==> src/rtl/fifo_wr_ptr_pkt.sv <==
// Write-side pointer and flag controller for the asynchronous Ethernet FIFO.
// Keeps the binary working write pointer, publishes the committed pointer to the
// read domain in Gray code, and brings the read domain's Gray pointer in through
// a synchroniser. It derives full/almost_full from the working pointer.
// In packet mode a frame becomes visible to the reader only when its last word
// is written. A dropped or overflowing frame rolls the working pointer back to
// the last commit point.
module fifo_wr_ptr_pkt #(
  parameter int ADDR_WIDTH       = 4,
  parameter int ALMOST_FULL_DIFF = 4,
  parameter int SYNC_STAGES      = 2,
  parameter int PACKET_MODE      = 1
) (
  input  logic                  clk,
  input  logic                  reset_n,
  input  logic                  write,
  input  logic                  wr_last,
  input  logic                  wr_drop,
  input  logic [ADDR_WIDTH:0]   rd_ptr,
  output logic                  mem_we,
  output logic [ADDR_WIDTH-1:0] wr_addr,
  output logic [ADDR_WIDTH:0]   w_ptr,
  output logic                  full,
  output logic                  almost_full,
  output logic                  overflow
);

  localparam int PW = ADDR_WIDTH + 1;
  localparam logic [PW-1:0] AF_LEVEL = PW'((2 ** ADDR_WIDTH) - ALMOST_FULL_DIFF);

  typedef enum logic [1:0] {
    ST_IDLE,
    ST_FRAME,
    ST_DISCARD
  } state_t;

  state_t                         state_q, state_d;
  logic [PW-1:0]                  wr_bin_q, wr_bin_d;
  logic [PW-1:0]                  commit_bin_q, commit_bin_d;
  logic [ADDR_WIDTH-1:0]          wr_addr_q;
  logic [PW-1:0]                  w_ptr_q, w_ptr_d;
  logic                           full_q, full_d;
  logic                           af_q, af_d;
  logic                           ovf_q, ovf_d;
  logic [SYNC_STAGES-1:0][PW-1:0] sync_q;

  logic [PW-1:0] rd_sync;
  logic [PW-1:0] rd_bin;
  logic [PW-1:0] wr_bin_inc;
  logic [PW-1:0] wr_gray_d;
  logic [PW-1:0] used_d;
  logic          acc;
  logic          write_full;

  // Shift the raw Gray read pointer through the synchroniser chain.
  always_ff @(posedge clk or negedge reset_n) begin
    if (!reset_n) begin
      sync_q <= '0;
    end else begin
      sync_q <= {sync_q[SYNC_STAGES-2:0], rd_ptr};
    end
  end

  assign rd_sync = sync_q[SYNC_STAGES-1];

  // Gray to binary: each binary bit is the XOR of all Gray bits at and above it.
  genvar gi;
  generate
    for (gi = 0; gi < PW; gi++) begin : g_gray2bin
      assign rd_bin[gi] = ^rd_sync[ADDR_WIDTH:gi];
    end
  endgenerate

  // Accept logic, frame FSM, pointer next state and flag lookahead.
  always_comb begin
    state_d      = state_q;
    commit_bin_d = commit_bin_q;
    ovf_d        = 1'b0;

    if (PACKET_MODE != 0) begin
      acc = write & ~full_q & (state_q != ST_DISCARD) & ~wr_drop;
    end else begin
      acc = write & ~full_q;
    end
    write_full = write & full_q;
    wr_bin_inc = wr_bin_q + PW'(acc);
    wr_bin_d   = wr_bin_inc;

    if (PACKET_MODE == 0) begin
      commit_bin_d = wr_bin_inc;
      state_d      = ST_IDLE;
    end else begin
      case (state_q)
        ST_IDLE: begin
          if (acc) begin
            if (wr_last) begin
              commit_bin_d = wr_bin_inc;
            end else begin
              state_d = ST_FRAME;
            end
          end else if (write_full && !wr_drop) begin
            if (wr_last) begin
              wr_bin_d = commit_bin_q;
              ovf_d    = 1'b1;
            end else begin
              state_d = ST_DISCARD;
            end
          end
        end
        ST_FRAME: begin
          if (wr_drop) begin
            // Abandon the frame; any write presented alongside the drop is lost.
            wr_bin_d = commit_bin_q;
            state_d  = ST_IDLE;
          end else if (acc && wr_last) begin
            commit_bin_d = wr_bin_inc;
            state_d      = ST_IDLE;
          end else if (write_full) begin
            if (wr_last) begin
              wr_bin_d = commit_bin_q;
              ovf_d    = 1'b1;
              state_d  = ST_IDLE;
            end else begin
              state_d = ST_DISCARD;
            end
          end
        end
        ST_DISCARD: begin
          // Swallow the rest of the frame; only an end-of-frame exit reports overflow.
          if (wr_drop) begin
            wr_bin_d = commit_bin_q;
            state_d  = ST_IDLE;
          end else if (write && wr_last) begin
            wr_bin_d = commit_bin_q;
            ovf_d    = 1'b1;
            state_d  = ST_IDLE;
          end
        end
        default: begin
          state_d = ST_IDLE;
        end
      endcase
    end

    w_ptr_d   = commit_bin_d ^ (commit_bin_d >> 1);
    wr_gray_d = wr_bin_d ^ (wr_bin_d >> 1);
    full_d    = (wr_gray_d == {~rd_sync[ADDR_WIDTH:ADDR_WIDTH-1], rd_sync[ADDR_WIDTH-2:0]});
    used_d    = wr_bin_d - rd_bin;
    af_d      = (used_d >= AF_LEVEL);
  end

  // Register pointers, flags and FSM state.
  always_ff @(posedge clk or negedge reset_n) begin
    if (!reset_n) begin
      state_q      <= ST_IDLE;
      wr_bin_q     <= '0;
      commit_bin_q <= '0;
      wr_addr_q    <= '0;
      w_ptr_q      <= '0;
      full_q       <= 1'b0;
      af_q         <= 1'b0;
      ovf_q        <= 1'b0;
    end else begin
      state_q      <= state_d;
      wr_bin_q     <= wr_bin_d;
      commit_bin_q <= commit_bin_d;
      wr_addr_q    <= wr_bin_d[ADDR_WIDTH-1:0];
      w_ptr_q      <= w_ptr_d;
      full_q       <= full_d;
      af_q         <= af_d;
      ovf_q        <= ovf_d;
    end
  end

  assign mem_we      = acc;
  assign wr_addr     = wr_addr_q;
  assign w_ptr       = w_ptr_q;
  assign full        = full_q;
  assign almost_full = af_q;
  assign overflow    = ovf_q;

endmodule
==> config.mk <==
export PLATFORM = ihp-sg13g2
export DESIGN_NAME = fifo_wr_ptr_pkt
export DESIGN_NICKNAME = d
export VERILOG_FILES = /design/src/rtl/fifo_wr_ptr_pkt.sv
export SDC_FILE = /design/constraint.sdc
export NUM_CORES = 1
export LEC_CHECK = 0
export BUFFER_PORTS_ARGS = -buffer_cell sg13g2_buf_2
export CAP_MARGIN = 25
export CORE_MARGIN = 20
export CORE_UTILIZATION = 40
export DETAILED_ROUTE_END_ITERATION = 10
export GPL_TIMING_DRIVEN = 0
export PLACE_DENSITY = 0.61
export SLEW_MARGIN = 20
export SYNTH_ARGS = -nofsm -noshare
export SYNTH_HDL_FRONTEND = slang
export SYNTH_SLANG_ARGS = --single-unit
==> constraint.sdc <==
create_clock -name clk -period 1.99 [get_ports clk]
set_input_delay 0.398 -clock clk [delete_from_list [all_inputs] [get_ports clk]]
set_output_delay 0.398 -clock clk [all_outputs]
set_load 0.02 [all_outputs]
==> ihp-sg13g2_excerpts/config.mk <==
# From ihp-sg13g2/config.mk (excerpt)
# A value set with ?= is a default, which the design's own settings replace.
export DONT_USE_CELLS += \
sg13g2_lgcp_1 \
sg13g2_sighold \
sg13g2_slgcp_1 \
sg13g2_dfrbp_2
export CORE_MARGIN ?= 17.5
export PLACE_DENSITY ?= 0.65
export MIN_ROUTING_LAYER    ?= Metal2
export MAX_ROUTING_LAYER    ?= Metal5
==> ihp-sg13g2_excerpts/tech.lef <==
# From ihp-sg13g2/lef/sg13g2_tech.lef (excerpt)
LAYER Metal1
  TYPE ROUTING ;
  DIRECTION HORIZONTAL ;
  PITCH 0.42 ;
  WIDTH 0.16 ;
END Metal1
LAYER Metal2
  TYPE ROUTING ;
  DIRECTION VERTICAL ;
  PITCH 0.48 ;
  WIDTH 0.20 ;
END Metal2
LAYER Metal3
  TYPE ROUTING ;
  DIRECTION HORIZONTAL ;
  PITCH 0.42 ;
  WIDTH 0.20 ;
END Metal3
LAYER Metal4
  TYPE ROUTING ;
  DIRECTION VERTICAL ;
  PITCH 0.48 ;
  WIDTH 0.20 ;
END Metal4
LAYER Metal5
  TYPE ROUTING ;
  DIRECTION HORIZONTAL ;
  PITCH 0.42 ;
  WIDTH 0.20 ;
END Metal5
# From ihp-sg13g2/lef/sg13g2_stdcell.lef (excerpt)
SITE CoreSite
  CLASS CORE ;
  SIZE 0.48 BY 3.78 ;
END CoreSite
==> ihp-sg13g2_excerpts/setRC.tcl <==
# From ihp-sg13g2/setRC.tcl (excerpt)
# Resistance in kohm and capacitance in pF, per um of wire. Final timing uses extracted values instead.
set_layer_rc -layer Metal2 -resistance 2.53519E-03 -capacitance 1.69121E-04
set_layer_rc -layer Metal3 -resistance 1.54329E-03 -capacitance 1.82832E-04
set_layer_rc -layer Metal4 -resistance 6.31424E-04 -capacitance 1.66454E-04
set_layer_rc -layer Metal5 -resistance 6.84051E-04 -capacitance 8.57431E-05
set_wire_rc -signal -resistance 2.07259E-03 -capacitance 1.73072E-04
set_wire_rc -clock -resistance 2.48603E-03 -capacitance 1.44812E-04
==> ihp-sg13g2_excerpts/cells.lib <==
/* Excerpt of the cell library that the flow read, with its values unchanged. Cells: for some kinds
   of gate, the type with the most total area after synthesis of the first run. It also covers part
   of the worst setup path after layout of the first run. Delay tables are given for some arcs of
   that path, cut to the rows and columns near its slews and loads. Other cells, attributes and
   tables are omitted. */
/* ihp-sg13g2/lib/sg13g2_stdcell_typ_1p20V_25C.lib */
library (sg13g2_stdcell_typ_1p20V_25C) {
  delay_model : table_lookup;
  capacitive_load_unit (1,pf);
  leakage_power_unit : "1pW";
  time_unit : "1ns";
  voltage_unit : "1V";
  nom_temperature : 25;
  nom_voltage : 1.2;
  operating_conditions (sg13g2_stdcell_typ_1p20V_25C) {
    process : 1;
    temperature : 25;
    voltage : 1.2;
  }
  lu_table_template (TIMING_DELAY_7x7ds1) {
    variable_1 : input_net_transition;
    variable_2 : total_output_net_capacitance;
  }
  cell (sg13g2_a21oi_2) {
    area : 14.5152;
    pin (Y) {
      direction : "output";
      function : "!((A1*A2)+B1)";
      timing () {
        related_pin : "A2";
        timing_sense : negative_unate;
        timing_type : combinational;
        cell_rise (TIMING_DELAY_7x7ds1) {
          index_1 ("0.0186, 0.0966");
          index_2 ("0.001, 0.0468");
          values ( \
            "0.0509954, 0.185723", \
            "0.0785486, 0.218856" \
          );
        }
      }
    }
    pin (A1) {
      direction : "input";
      capacitance : 0.00581304;
      rise_capacitance : 0.00575811;
      fall_capacitance : 0.00586796;
    }
    pin (A2) {
      direction : "input";
      capacitance : 0.00608028;
      rise_capacitance : 0.00617136;
      fall_capacitance : 0.0059892;
    }
    pin (B1) {
      direction : "input";
      capacitance : 0.00564011;
      rise_capacitance : 0.00578165;
      fall_capacitance : 0.00549856;
    }
  }
  cell (sg13g2_dfrbpq_1) {
    area : 48.9888;
    cell_leakage_power : 510.516;
    pin (Q) {
      direction : "output";
      function : "IQ";
    }
    pin (CLK) {
      direction : "input";
      capacitance : 0.00276968;
      rise_capacitance : 0.00296935;
      fall_capacitance : 0.00253673;
    }
    pin (D) {
      direction : "input";
      capacitance : 0.00141962;
      rise_capacitance : 0.00140953;
      fall_capacitance : 0.00142972;
    }
    pin (RESET_B) {
      direction : "input";
      capacitance : 0.00508666;
      rise_capacitance : 0.00509659;
      fall_capacitance : 0.00507838;
    }
    ff (IQ,IQN) {
      clear : "RESET_B'";
      clocked_on : "CLK";
      next_state : "D";
    }
  }
  cell (sg13g2_nor2_1) {
    area : 7.2576;
    cell_leakage_power : 82.9235;
    pin (Y) {
      direction : "output";
      function : "!(A+B)";
    }
    pin (A) {
      direction : "input";
      capacitance : 0.00304068;
      rise_capacitance : 0.00301218;
      fall_capacitance : 0.00306918;
    }
    pin (B) {
      direction : "input";
      capacitance : 0.00291906;
      rise_capacitance : 0.00299277;
      fall_capacitance : 0.00284534;
    }
  }
  cell (sg13g2_nor4_2) {
    area : 21.7728;
    pin (Y) {
      direction : "output";
      function : "!(A+B+C+D)";
      timing () {
        related_pin : "A";
        timing_sense : negative_unate;
        timing_type : combinational;
        cell_rise (TIMING_DELAY_7x7ds1) {
          index_1 ("0.0186, 0.0966, 0.174");
          index_2 ("0.001, 0.0468");
          values ( \
            "0.111204, 0.386114", \
            "0.13666, 0.41212", \
            "0.153314, 0.431654" \
          );
        }
      }
    }
    pin (A) {
      direction : "input";
      capacitance : 0.00575888;
      rise_capacitance : 0.00569235;
      fall_capacitance : 0.0058254;
    }
    pin (B) {
      direction : "input";
      capacitance : 0.00571716;
      rise_capacitance : 0.00569981;
      fall_capacitance : 0.0057345;
    }
    pin (C) {
      direction : "input";
      capacitance : 0.00567206;
      rise_capacitance : 0.00570015;
      fall_capacitance : 0.00564397;
    }
    pin (D) {
      direction : "input";
      capacitance : 0.00553397;
      rise_capacitance : 0.00571868;
      fall_capacitance : 0.00534926;
    }
  }
  cell (sg13g2_o21ai_1) {
    area : 9.072;
    cell_leakage_power : 126.64;
    pin (Y) {
      direction : "output";
      function : "!((A1+A2)*B1)";
      timing () {
        related_pin : "A1";
        timing_sense : negative_unate;
        timing_type : combinational;
        cell_fall (TIMING_DELAY_7x7ds1) {
          index_1 ("0.0186, 0.0966");
          index_2 ("0.001, 0.0234, 0.039");
          values ( \
            "0.0463427, 0.141384, 0.206096", \
            "0.0732122, 0.176555, 0.241735" \
          );
        }
      }
    }
    pin (A1) {
      direction : "input";
      capacitance : 0.00337155;
      rise_capacitance : 0.00346418;
      fall_capacitance : 0.00327892;
    }
    pin (A2) {
      direction : "input";
      capacitance : 0.0033406;
      rise_capacitance : 0.00352754;
      fall_capacitance : 0.00315366;
    }
    pin (B1) {
      direction : "input";
      capacitance : 0.00320963;
      rise_capacitance : 0.00329962;
      fall_capacitance : 0.00311964;
    }
  }
  cell (sg13g2_or4_1) {
    area : 14.5152;
    pin (X) {
      direction : "output";
      function : "(A+B+C+D)";
      timing () {
        related_pin : "A";
        timing_sense : positive_unate;
        timing_type : combinational;
        cell_fall (TIMING_DELAY_7x7ds1) {
          index_1 ("0.0186, 0.0966, 0.174");
          index_2 ("0.001, 0.0234");
          values ( \
            "0.186325, 0.273292", \
            "0.21251, 0.299456", \
            "0.231399, 0.318971" \
          );
        }
      }
    }
    pin (A) {
      direction : "input";
      capacitance : 0.00258785;
      rise_capacitance : 0.00260102;
      fall_capacitance : 0.00257468;
    }
    pin (B) {
      direction : "input";
      capacitance : 0.00249715;
      rise_capacitance : 0.00253225;
      fall_capacitance : 0.00246206;
    }
    pin (C) {
      direction : "input";
      capacitance : 0.00246439;
      rise_capacitance : 0.00251537;
      fall_capacitance : 0.00241342;
    }
    pin (D) {
      direction : "input";
      capacitance : 0.00238229;
      rise_capacitance : 0.00248657;
      fall_capacitance : 0.00227801;
    }
  }
  cell (sg13g2_xnor2_1) {
    area : 14.5152;
    cell_leakage_power : 194.767;
    pin (Y) {
      direction : "output";
      function : "!(A^B)";
      timing () {
        related_pin : "A";
        timing_sense : non_unate;
        timing_type : combinational;
        cell_fall (TIMING_DELAY_7x7ds1) {
          index_1 ("0.174, 0.3294, 0.6408");
          index_2 ("0.001, 0.0234");
          values ( \
            "0.0959418, 0.212407", \
            "0.121883, 0.265173", \
            "0.155637, 0.347975" \
          );
        }
      }
    }
    pin (A) {
      direction : "input";
      capacitance : 0.00562179;
      rise_capacitance : 0.00565498;
      fall_capacitance : 0.0055886;
    }
    pin (B) {
      direction : "input";
      capacitance : 0.00508831;
      rise_capacitance : 0.00510961;
      fall_capacitance : 0.00506701;
    }
  }
}
* Yosys cells after proc, flatten, opt, wreduce, memory -nomap -nowiden
Cells that the tools add are included.
Word-level totals: register bits 34, latch bits 0, RAM bits 0, ROM bits 0, bits of input ports 10, output and inout bits 13, word-level logic and storage cells 75, memories kept 0
Operators by class: add/subtract/negate cells 2, multipliers 0, div/mod/pow operators 0, $lt $le $gt $ge 1, eq/ne operators 9, shifts and indexed selects 0, multiplexer cells 34, bitwise gates (word level) 9, reductions and logical operators 10
Operator list (number):
- 5-bit 2-to-1 mux | 12
- 2-bit 2-to-1 mux | 10
- 5-bit one-hot mux with 3 select lines | 1
- 3-bit != test, second input constant | 4
- 5-bit one-hot mux with 2 select lines | 1
- 5-bit by 4-bit XOR with 5-bit output | 2
- 1-bit 2-to-1 mux | 8
- 2-bit one-hot mux with 3 select lines | 1
- 5-bit by 1-bit adder with 5-bit output | 1
- 5-bit == test | 1
- 5-bit by 4-bit greater-or-equal comparator with 1-bit output, second input constant | 1
- 5-bit AND reduction | 1
- 5-bit XOR reduction | 1
- 5-bit subtractor | 1
- 1-bit bitwise AND | 4
- 4-bit != test, second input constant | 1
- 4-bit XOR reduction | 1
- 1-bit logical AND | 3
- 1-bit one-hot mux with 3 select lines | 1
- 3-bit XOR reduction | 1
- 2-bit by 1-bit == test with 1-bit output, second input constant | 1
- 2-bit == test, second input constant | 1
- 2-bit logical NOT | 1
- 2-bit != test, second input constant | 1
- other kinds (4) | 5

* Depth between registers and ports, before layout
Gate-level depths: netlist of the first run.
word-level depth 12, depth in mapped cells 12, depth with buffers taken out 11

* Least setup slack after synthesis of the first run
Ideal clock, no wire load.
kind input to register, start input port wr_drop, end register af_q, in the netlist almost_full, library setup time 0.127 ns, arrival time 1.734 ns, data required time 1.863 ns, path slack 0.128 ns, stages on the path 11, path through or2_2 nor4_2 xnor2_1 a221oi_1 nor3_1 or4_1 buf_8 or2_1 a21oi_2 o21ai_1 a22oi_1
Between the ends: cells in the longest elaborated chain, start to end 10, elaborated cells between the ends (all ways) 17, classes of those cells add/sub: 2; order compare: 1; mux: 9; bitwise: 2; reduce/logical: 3
RTL lines:
- from (decl) | line 18 | input logic wr_drop,
- 1-bit inverter | line 81 | acc = write & ~full_q & (state_q != ST_DISCARD) & ~wr_drop;
- 1-bit bitwise AND | line 81
- 5-bit by 1-bit adder with 5-bit output | line 86 | wr_bin_inc = wr_bin_q + PW'(acc);
- 5-bit 2-to-1 mux | line 102, 119
- 5-bit 2-to-1 mux | line 118 | end else if (write_full) begin
- 5-bit 2-to-1 mux | line 115 | end else if (acc && wr_last) begin
- 5-bit 2-to-1 mux | line 111 | if (wr_drop) begin
- 5-bit one-hot mux with 3 select lines (*) | line 93 | case (state_q)
- 5-bit subtractor (*) | line 148 | used_d = wr_bin_d - rd_bin;
- 5-bit by 4-bit greater-or-equal comparator with 1-bit output (*) | line 149 | af_d = (used_d >= AF_LEVEL);
- via af_d | line 43 | logic af_q, af_d;
- to (signal assigned) | line 161 | af_q <= 1'b0;
- to (signal assigned) | line 170 | af_q <= af_d;
- to (decl) | line 43
Mark *: on every way through the listed nets, which the timed path passes. The rest lies on a longest branch. A chain may end at the register's enable or synchronous reset.

* Worst setup path after layout of the first run
Ends and elaborated chain as after synthesis.

* Use of the excerpt's cells after synthesis of the first run
Cells by type:
- dfrbpq_1 | number 29, total area 1420.7 um^2
- nor2_1 | number 15, total area 108.9 um^2
- xnor2_1 | number 7, total area 101.6 um^2
- o21ai_1 | number 10, total area 90.7 um^2
- a21oi_2 | number 6, total area 87.1 um^2
- or4_1 | number 3, total area 43.5 um^2
- nor4_2 | number 1, total area 21.8 um^2
- other types (27) | number 88, total area 868.9 um^2
- total | number 159, total area 2743.2 um^2

* Slew, load and delay along the final worst setup path of the first run
Loads are pin plus wire capacitance. Wire resistance can move a delay away from a plain table lookup.
Launch: kind input to register, arrival at the input port 0.3980 ns
Arc by arc:
- buf_16 | pins A->X, edge in and out fall->fall, input wire delay 0.0005 ns, slew at the input 0.0010 ns, fanout 4, load capacitance 0.0161 pF, arc delay 0.0574 ns
- or2_2 | pins B->X, edge in and out fall->fall, input wire delay 0.0003 ns, slew at the input 0.0184 ns, fanout 5, load capacitance 0.0223 pF, arc delay 0.1505 ns
- nor4_2 | pins A->Y, edge in and out fall->rise, input wire delay 0.0004 ns, slew at the input 0.0605 ns, fanout 3, load capacitance 0.0181 pF, arc delay 0.2277 ns
- xnor2_1 | pins A->Y, edge in and out rise->fall, input wire delay 0.0002 ns, slew at the input 0.2072 ns, fanout 4, load capacitance 0.0152 pF, arc delay 0.1787 ns
- a221oi_1 | pins B1->Y, edge in and out fall->rise, input wire delay 0.0002 ns, slew at the input 0.1226 ns, fanout 2, load capacitance 0.0095 pF, arc delay 0.2071 ns
- nor2_1 | pins A->Y, edge in and out rise->fall, input wire delay 0.0001 ns, slew at the input 0.1818 ns, fanout 1, load capacitance 0.0033 pF, arc delay 0.0773 ns
- or4_1 | pins A->X, edge in and out fall->fall, input wire delay 0.0000 ns, slew at the input 0.0502 ns, fanout 1, load capacitance 0.0103 pF, arc delay 0.2329 ns
- buf_8 | pins A->X, edge in and out fall->fall, input wire delay 0.0001 ns, slew at the input 0.0637 ns, fanout 5, load capacitance 0.0207 pF, arc delay 0.0915 ns
- or2_1 | pins A->X, edge in and out fall->fall, input wire delay 0.0002 ns, slew at the input 0.0245 ns, fanout 1, load capacitance 0.0093 pF, arc delay 0.1188 ns
- a21oi_2 | pins A2->Y, edge in and out fall->rise, input wire delay 0.0001 ns, slew at the input 0.0449 ns, fanout 2, load capacitance 0.0092 pF, arc delay 0.0846 ns
- o21ai_1 | pins A1->Y, edge in and out rise->fall, input wire delay 0.0001 ns, slew at the input 0.0647 ns, fanout 1, load capacitance 0.0045 pF, arc delay 0.0778 ns
- a22oi_1 | pins B2->Y, edge in and out fall->rise, input wire delay 0.0000 ns, slew at the input 0.0494 ns, fanout 1, load capacitance 0.0041 pF, arc delay 0.0787 ns
At the end point: arrival time 1.9832 ns, data required time 2.0774 ns, path slack 0.0941 ns

==> impl_metrics.env, run 1 <==
export IMPL_port_buffers=22
export IMPL_critPathSlowestCell="nor4_2"
export IMPL_synthTopCellsByArea="dfrbpq_1 (52%), nor2_1 (4.0%), xnor2_1 (3.7%), xor2_1 (3.7%), o21ai_1 (3.3%)"
export IMPL_worstPathMaxFanout=5
export IMPL_fin_nets=225
export IMPL_reg2regPathDepth=11
export IMPL_yosysUniqueCellTypes=34
export IMPL_drc=0
export IMPL_fin_crit_sh=0.953
export IMPL_cp_slowest_stage_delay_ns=0.23
export IMPL_p_leak_nw=221
export IMPL_finalHoldViolations=0
export IMPL_cp_cell_sequence="buf_16, or2_2, nor4_2, xnor2_1, a221oi_1, nor2_1, or4_1, buf_8, or2_1, a21oi_2, o21ai_1, a22oi_1"
export IMPL_regToRegStartpoint="full"
export IMPL_routed_via_count=1256
export IMPL_max_freq_ghz=0.527
export IMPL_vias_per_cell=5.81
export IMPL_antenna_found_initial=0
export IMPL_arrival_ns=1.98
export IMPL_pin_count=23
export IMPL_cts_buffer_depth=2
export IMPL_regToRegSetupSlack_ns=0.13
export IMPL_required_ns=2.08
export IMPL_clk_latency_ns=0.22
export IMPL_relSlewSlack=0.905
export IMPL_ys_seq_area_frac=0.518
export IMPL_clock_sinks=29
export IMPL_overflow=0
export IMPL_use_metal3=0.0623
export IMPL_fin_crit_ns=1.90
export IMPL_drv_cap=0
export IMPL_area_growth_pct=20.2
export IMPL_syn_avg_cell_area_sq_um=17.3
export IMPL_final_area_sq_um=3300
export IMPL_dr_pass1_iters=4
export IMPL_tritoncts="done"
export IMPL_yosys_most_used_dff="dfrbpq_1"
export IMPL_metal4_usage=0.00124
export IMPL_drive_gt1_frac=0.231
export IMPL_hp_class="reg -> reg"
export IMPL_clk_pin_slew_worst_paths_ns=0.03
export IMPL_cp_endpoint="almost_full"
export IMPL_metal2_usage=0.114
export IMPL_die_w_um=123
export IMPL_power_density_nw_per_um2=716
export IMPL_synth_area_sq_um=2740
export IMPL_finalClockSkew_ns=0.00583
export IMPL_rows=21
export IMPL_fin_util=0.503
export IMPL_yosysTopAreaCell="dfrbpq_1"
export IMPL_synthTopCellsByCount="dfrbpq_1 (29), nor2_1 (15), nand2_1 (10), o21ai_1 (10)"
export IMPL_grt_pass1_wl_um=6940
export IMPL_placed_cell_area_sq_um=2990
export IMPL_yosys_warnings=1
export IMPL_drt_wl_total_um=4630
export IMPL_fp_dieArea_sq_um=15100
export IMPL_endpoint_kind="register"
export IMPL_die_h_um=123
export IMPL_drtIter0Drc=50
export IMPL_status="finished clean"
export IMPL_grt_busiest_layer="Metal2"
export IMPL_cts_buffers=9
export IMPL_critPathKind="in -> reg"
export IMPL_fanout_violations=0
export IMPL_setup_violations=0
export IMPL_startpoint="wr_drop"
export IMPL_irDropWorstVdd_v=0.00328
export IMPL_routedWlPerCell_um=21.4
export IMPL_start_util=0.419
export IMPL_gp_congestion=0.497
export IMPL_grt_pass1_vias=1160
export IMPL_fill_cells=382
export IMPL_synth_most_common_cell="dfrbpq_1"
export IMPL_r2r_end="almost_full"
export IMPL_grtUsageTotal=0.0426
export IMPL_cts_root_buffer="buf_4"
export IMPL_start_kind="input port"
export IMPL_synth_top_area_share=0.518
export IMPL_drv_slew=0
export IMPL_tap_cell_count=0
export IMPL_postRouteAntennaNets=0
export IMPL_ys_ff_latch=29
export IMPL_syn_inst=159
export IMPL_core_area_sq_um=6550
export IMPL_antenna_cells=0
export IMPL_grt_max_degree=9
export IMPL_htreeDepth=3
export IMPL_worstMarginPinSlew_ns=0.238
export IMPL_hpwl_um=3400
export IMPL_synth_fp_nets=169
registers in the layout, indices dropped and copies added (netlist names), 2 cells and up:
name,cells
commit_bin_q,5
state_q,2
rd_sync,5
wr_addr,3
wr_bin_q,2
sync_q,5
w_ptr,4
layer usage:
metal   share of wire  routed length (um)  up-vias
Metal2           0.54                2500      541
Metal1              -                   -      681
Metal4          0.053                 244        0
Metal5              0                   0        -
Metal3           0.41                1880       34
cells by family after synthesis:
group | after synthesis | synth area share
AO/OA/AOI/OAI | 35 | 0.141
buffers and inverters | 18 | 0.0516
XOR/XNOR | 14 | 0.0741
AND/OR/NAND/NOR | 63 | 0.216
flip-flops | 29 | 0.518
area by class of cell:
type / count / area [sq um] / area share
clock inverter: 3 / 16.3 / 0.00495
clock buffer: 9 / 131 / 0.0396
inverter: 11 / 74.4 / 0.0226
multi-input combinational: 112 / 1180 / 0.358
timing repair buffer: 45 / 405 / 0.123
buffer: 7 / 67.1 / 0.0204
sequential: 29 / 1420 / 0.431
through the flow:
stage                     power [mW]  setup TNS [ns]  std cells  hold slack (ns)  setup slack (ns)
after floorplan                 1.75               0        159            0.184             0.128
after global placement          1.93          -0.134        181            0.185            -0.134
after detailed placement        1.98          -0.194        187            0.184            -0.194
after CTS                       2.29               0        199            0.194            0.0392
after global routing            2.50         -0.0187        216            0.199           -0.0187
final                           2.36               0        216            0.194            0.0941
critical path, delay by kind of cell:
family | cells | cell delay, ns
simple gates | 5 | 0.81
compound gates | 4 | 0.45
xor+xnor | 1 | 0.18
buf+inv | 2 | 0.15
worst min path at each step:
stage	startpoint	end	slack (ns)	depth (start not counted)
after detailed placement	sync_q[4]	rd_sync[4]	0.18	0
after global placement	sync_q[3]	rd_sync[3]	0.19	0
final	sync_q[4]	rd_sync[4]	0.19	0
after CTS	sync_q[4]	rd_sync[4]	0.19	0
after floorplan	sync_q[0]	rd_sync[0]	0.18	0
after global routing	sync_q[4]	rd_sync[4]	0.20	0
timing repair:
action                     in CTS  in global routing
setup endpoints to repair       0                  1
hold buffers                    0                  0
setup buffers                   0                 17
gates resized for setup         0                  5
report_power, final:
group          internal, mW  total (mW)  switching (mW)
combinational         0.433       0.967           0.534
sequential             1.03        1.09          0.0639
clock                 0.169       0.305           0.136
total                  1.63        2.36           0.733
layout by cell type (no fill, tap or decap), types with 5 or more instances in the layout:
cell type / netlist / routed
a21oi_1: 9 / 9
a21oi_2: 6 / 6
buf_1: 6 / 28
buf_2: 0 / 22
buf_4: 0 / 9
dfrbpq_1: 29 / 28
inv_1: 9 / 12
nand2_1: 10 / 10
nand3_1: 5 / 5
nor2_1: 15 / 15
nor3_1: 6 / 6
o21ai_1: 10 / 10
xnor2_1: 7 / 7
xor2_1: 7 / 7
No activity file was read; power rests on OpenSTA's default activity.
==> run 2, diff against run 1 <==
- PLACE_DENSITY: 0.61 -> unset
- PLACE_DENSITY_LB_ADDON: unset -> 0.15
==> run 2 against run 1 <==
Net effect:
- clock power about the same
- wire length is 2.3% lower
- sequential share of layout area increased by 1.3 points
- count of clock-buffer cells in the layout unchanged
- largest cell class unchanged
- highest routed layer unchanged
==> impl_metrics.env, run 2 (synthesized netlist as in run 1, its figures left out) <==
export IMPL_drtIter0Drc=35
export IMPL_hp_class="reg -> reg"
export IMPL_irDropWorstVdd_v=0.00563
export IMPL_cts_buffers=9
export IMPL_fin_nets=216
export IMPL_rows=21
export IMPL_fp_dieArea_sq_um=15100
export IMPL_area_growth_pct=16.4
export IMPL_final_cell_mix="dfrbpq_1 (29), buf_2 (23), buf_1 (19), nor2_1 (15), inv_1 (12)"
export IMPL_cts_buffer_depth=2
export IMPL_antenna_found_initial=0
export IMPL_overflow=0
export IMPL_die_w_um=123
export IMPL_worstMarginPinSlew_ns=0.256
export IMPL_dr_pass1_iters=4
export IMPL_regToRegStartpoint="full"
export IMPL_critPathKind="in -> reg"
export IMPL_arrival_ns=1.99
export IMPL_finalHoldViolations=0
export IMPL_start_util=0.419
export IMPL_seqPwrFrac=0.475
export IMPL_layout_setup_ws_ns=0.0868
export IMPL_fanout_violations=0
export IMPL_finalPower_mw=2.29
export IMPL_cell_internal_pwr_mw=1.58
export IMPL_fin_crit_ns=1.90
export IMPL_port_buffers=22
export IMPL_routed_via_count=1221
export IMPL_drt_wl_total_um=4520
export IMPL_core_area_sq_um=6550
export IMPL_start_kind="input port"
export IMPL_gp_congestion=0.506
export IMPL_cp_slowest_stage_delay_ns=0.23
export IMPL_grt_pass1_vias=1183
export IMPL_pin_count=23
export IMPL_grt_max_degree=9
export IMPL_clk_pin_slew_worst_paths_ns=0.04
export IMPL_crit_buf_inv=2
export IMPL_cp_cell_sequence="buf_2, or2_2, nor4_2, xnor2_1, a221oi_1, nor3_1, or4_1, buf_8, or2_1, a21oi_2, o21ai_1, a22oi_1"
export IMPL_pwr_share_comb=0.392
export IMPL_min_from="sync_q[0]"
export IMPL_clock_sinks=29
export IMPL_grt_pass1_wl_um=7240
export IMPL_switching_power_mw=0.709
export IMPL_final_common_cell="dfrbpq_1"
export IMPL_p_sw_frac=0.310
export IMPL_status="finished clean"
export IMPL_postRouteAntennaNets=0
export IMPL_startpoint="wr_drop"
export IMPL_grtUsageTotal=0.0443
export IMPL_vias_per_cell=5.90
export IMPL_critPathSlowestCell="or4_1"
export IMPL_routedWlPerCell_um=21.8
export IMPL_drv_cap=0
export IMPL_crit_family="simple AND/OR/NAND/NOR gates"
export IMPL_place_ws_ns=-0.182
export IMPL_finalClockSkew_ns=0.00306
export IMPL_hpwl_um=3540
export IMPL_endpoint_kind="register"
export IMPL_tap_cell_count=0
export IMPL_max_freq_ghz=0.525
export IMPL_ctsHoldBuffers=0
export IMPL_worstPathMaxFanout=6
export IMPL_drive_gt1_frac=0.237
export IMPL_p_leak_nw=226
export IMPL_holdWs_ns=0.198
export IMPL_power_density_nw_per_um2=716
export IMPL_htreeDepth=3
export IMPL_relSlewSlack=0.898
export IMPL_antenna_cells=0
export IMPL_clk_latency_ns=0.22
export IMPL_rsz0062_at_grt="no"
export IMPL_tritoncts="done"
export IMPL_drv_slew=0
export IMPL_die_h_um=123
export IMPL_required_ns=2.08
export IMPL_fin_crit_sh=0.956
export IMPL_setup_violations=0
export IMPL_drc=0
export IMPL_cts_root_buffer="buf_4"
export IMPL_power_share_clock=0.133
run 2: changes by cell type in the layout (fill, tap and decap cells not counted):
cell | previous run | this run
dfrbpq_2 | 1 | 0
buf_1 | 28 | 19
buf_2 | 22 | 23
dfrbpq_1 | 28 | 29
buf_16 | 1 | 0
run 2: metrics by stage:
step	utilization	TNS, ns	instances	cell area (sq um)
CTS	0.479	0	200	3140
global route	0.487	0	207	3190
global placement	0.449	-0.167	181	2940
floorplan	-	0	159	2740
detailed placement	0.457	-0.182	188	2990
finish	0.487	0	207	3190
run 2: timing repair:
item / in CTS / in global routing
setup endpoints to repair: 0 / 1
resized for setup: 0 / 1
setup buffers: 0 / 7
run 2: final cells by class:
cell class / instances / area (sq um)
sequential: 29 / 1420
fill: 390 / 3360
clock inverter: 3 / 16.3
clock buffer: 9 / 131
buffer: 7 / 67.1
timing repair buffer: 36 / 303
inverter: 11 / 74.4
multi-input combinational: 112 / 1180
run 2: routing by layer:
metal | vias up | global-route usage | wire length (um)
Metal5 | - | 0 | 0
Metal4 | 0 | 0.00185 | 111
Metal1 | 664 | - | -
Metal2 | 527 | 0.117 | 2510
Metal3 | 30 | 0.0655 | 1900
run 2: worst paths after layout:
check	slack, ns	cells after the start	end
worst max-delay path	0.09	12	almost_full
worst max register to register	0.13	11	almost_full
min in group asynchronous	0.66	3	wr_addr[2]
worst min register to register	0.20	0	rd_sync[0]
max in group asynchronous	1.24	3	overflow
worst min-delay path	0.20	0	rd_sync[0]
run 2: power groups by stage:
stage	Sequential (mW)	Clock, mW	Combinational, mW
after CTS	1.09	0.315	0.892
after global placement	1.09	0	0.849
after global routing	1.10	0.340	0.989
after floorplan	1.11	0	0.631
after detailed placement	1.10	0	0.889
final	1.09	0.304	0.897
==> run 3, diff against run 2 <==
- clock period: 1.99 -> 2.5 ns (I/O delays scaled with it)
==> run 3 against run 2 <==
Net effect:
- combinational power fell by 21%
- utilization fell by 0.80 points
- sequential share of layout area rose by 0.75 points
- clock power fell by 21%
- global-route usage did not move
- clock skew barely moved
- cell count fell by 3.4%
- count of clock-buffer cells in the layout did not move
- non-clock buffer count fell by 7
- critical path depth did not move
==> impl_metrics.env, run 3 (synthesized netlist as in run 1, its figures left out) <==
export IMPL_critPathKind="in -> reg"
export IMPL_metal2_usage=0.117
export IMPL_clock_sinks=29
export IMPL_drive_gt1_frac=0.240
export IMPL_holdPathStages=0
export IMPL_clk_pin_slew_worst_paths_ns=0.04
export IMPL_dr_wl_metal3_um=1870
export IMPL_start_kind="input port"
export IMPL_rows=21
export IMPL_port_buffers=22
export IMPL_multiInputGateArea_sq_um=1180
export IMPL_grt_busiest_layer="Metal2"
export IMPL_arrival_ns=2.15
export IMPL_relSlewSlack=0.897
export IMPL_cts_buffers=9
export IMPL_regToRegSetupSlack_ns=0.59
export IMPL_post_cts_resized=0
export IMPL_endpoint_kind="register"
export IMPL_fp_dieArea_sq_um=15100
export IMPL_postRouteAntennaNets=0
export IMPL_max_freq_ghz=0.486
export IMPL_vias_per_cell=5.95
export IMPL_regToRegStartpoint="full"
export IMPL_fin_util=0.479
export IMPL_fin_crit_ns=2.06
export IMPL_drv_cap=0
export IMPL_tap_cell_count=0
export IMPL_reg2regPathDepth=11
export IMPL_final_cell_mix="dfrbpq_1 (29), buf_2 (22), nor2_1 (15), buf_1 (13), inv_1 (12)"
export IMPL_fin_nets=209
export IMPL_pin_count=23
export IMPL_routed_via_count=1189
export IMPL_holdPathEnd="rd_sync[1]"
export IMPL_ctsHoldBuffers=0
export IMPL_gp_congestion=0.506
export IMPL_cts_buffer_depth=2
export IMPL_overflow=0
export IMPL_metal4_usage=0.00185
export IMPL_p_leak_nw=229
export IMPL_cts_setup_buffers=0
export IMPL_area_growth_pct=14.5
export IMPL_grt_max_degree=9
export IMPL_fanout_violations=0
export IMPL_drt_wl_total_um=4460
export IMPL_worstPathMaxFanout=6
export IMPL_min_from="sync_q[1]"
export IMPL_layout_setup_ws_ns=0.444
export IMPL_die_h_um=123
export IMPL_finalPower_mw=1.81
export IMPL_grt_pass1_vias=1183
export IMPL_routedWlPerCell_um=22.3
export IMPL_finalHoldViolations=0
export IMPL_dr_pass1_iters=4
export IMPL_start_util=0.419
export IMPL_cts_root_buffer="buf_4"
export IMPL_metal4WireLength_um=83
export IMPL_grt_pass1_wl_um=7240
export IMPL_place_ws_ns=0.226
export IMPL_rsz0062_at_grt="no"
export IMPL_die_w_um=123
export IMPL_hpwl_um=3540
export IMPL_status="finished clean"
export IMPL_grtUsageTotal=0.0443
export IMPL_fin_crit_sh=0.822
export IMPL_fin_setup_tns_ns=0
export IMPL_hp_class="reg -> reg"
export IMPL_antenna_found_initial=0
export IMPL_drc=0
export IMPL_final_common_cell="dfrbpq_1"
export IMPL_clk_latency_ns=0.22
export IMPL_finalClockSkew_ns=0.00306
export IMPL_register_area_sq_um=1420
export IMPL_tritoncts="done"
export IMPL_required_ns=2.59
export IMPL_wl_metal2_um=2510
export IMPL_use_metal3=0.0655
export IMPL_r2r_end="almost_full"
export IMPL_fill_cells=388
export IMPL_drtIter0Drc=33
export IMPL_core_area_sq_um=6550
export IMPL_antenna_cells=0
export IMPL_setup_violations=0
export IMPL_worstMarginPinSlew_ns=0.258
export IMPL_htreeDepth=3
export IMPL_irDropWorstVdd_v=0.00455
export IMPL_drv_slew=0
export IMPL_power_density_nw_per_um2=577
-- run 3: worst max path at each step --
stage                     startpoint          end  depth (start not counted)
after floorplan              wr_drop  almost_full                         11
after detailed placement     wr_drop  almost_full                         12
final                        wr_drop  almost_full                         12
after CTS                    wr_drop  almost_full                         12
after global routing         wr_drop  almost_full                         12
after global placement       wr_drop  almost_full                         12
-- run 3: cell type report --
class,count,share of cell area
plain buffers,7,0.0214
clock buffers,9,0.0416
clock inverters,3,0.00520
inverters,11,0.0237
multi-input cells,112,0.376
flip-flops and latches,29,0.452
repair buffers,29,0.0797
-- run 3: per-stage QoR --
step                cell area, sq um  hold slack, ns  cells
detailed placement              2990           0.188    188
CTS                             3140           0.198    200
finish                          3140           0.198    200
global placement                2940           0.184    181
global route                    3140           0.201    200
floorplan                       2740           0.184    159
-- run 3: report_power, final --
group | internal (mW) | switching (mW) | total (mW)
combinational | 0.299 | 0.408 | 0.707
clock | 0.135 | 0.107 | 0.241
sequential | 0.815 | 0.0489 | 0.864
-- run 3: layer usage --
| metal | share of wire | vias up |
|---|---|---|
| Metal5 | 0.00045 | - |
| Metal4 | 0.019 | 2 |
| Metal3 | 0.42 | 22 |
| Metal2 | 0.56 | 515 |
| Metal1 | - | 650 |
-- run 3: worst max-delay path, cell delays in order --
cell and delay, ns:
buf_2 0.08, or2_2 0.18, nor4_2 0.22, xnor2_1 0.20, a221oi_1 0.22, nor3_1 0.07, or4_1 0.23, buf_8 0.09
or2_1 0.11, a21oi_2 0.09, o21ai_1 0.08, a22oi_1 0.08
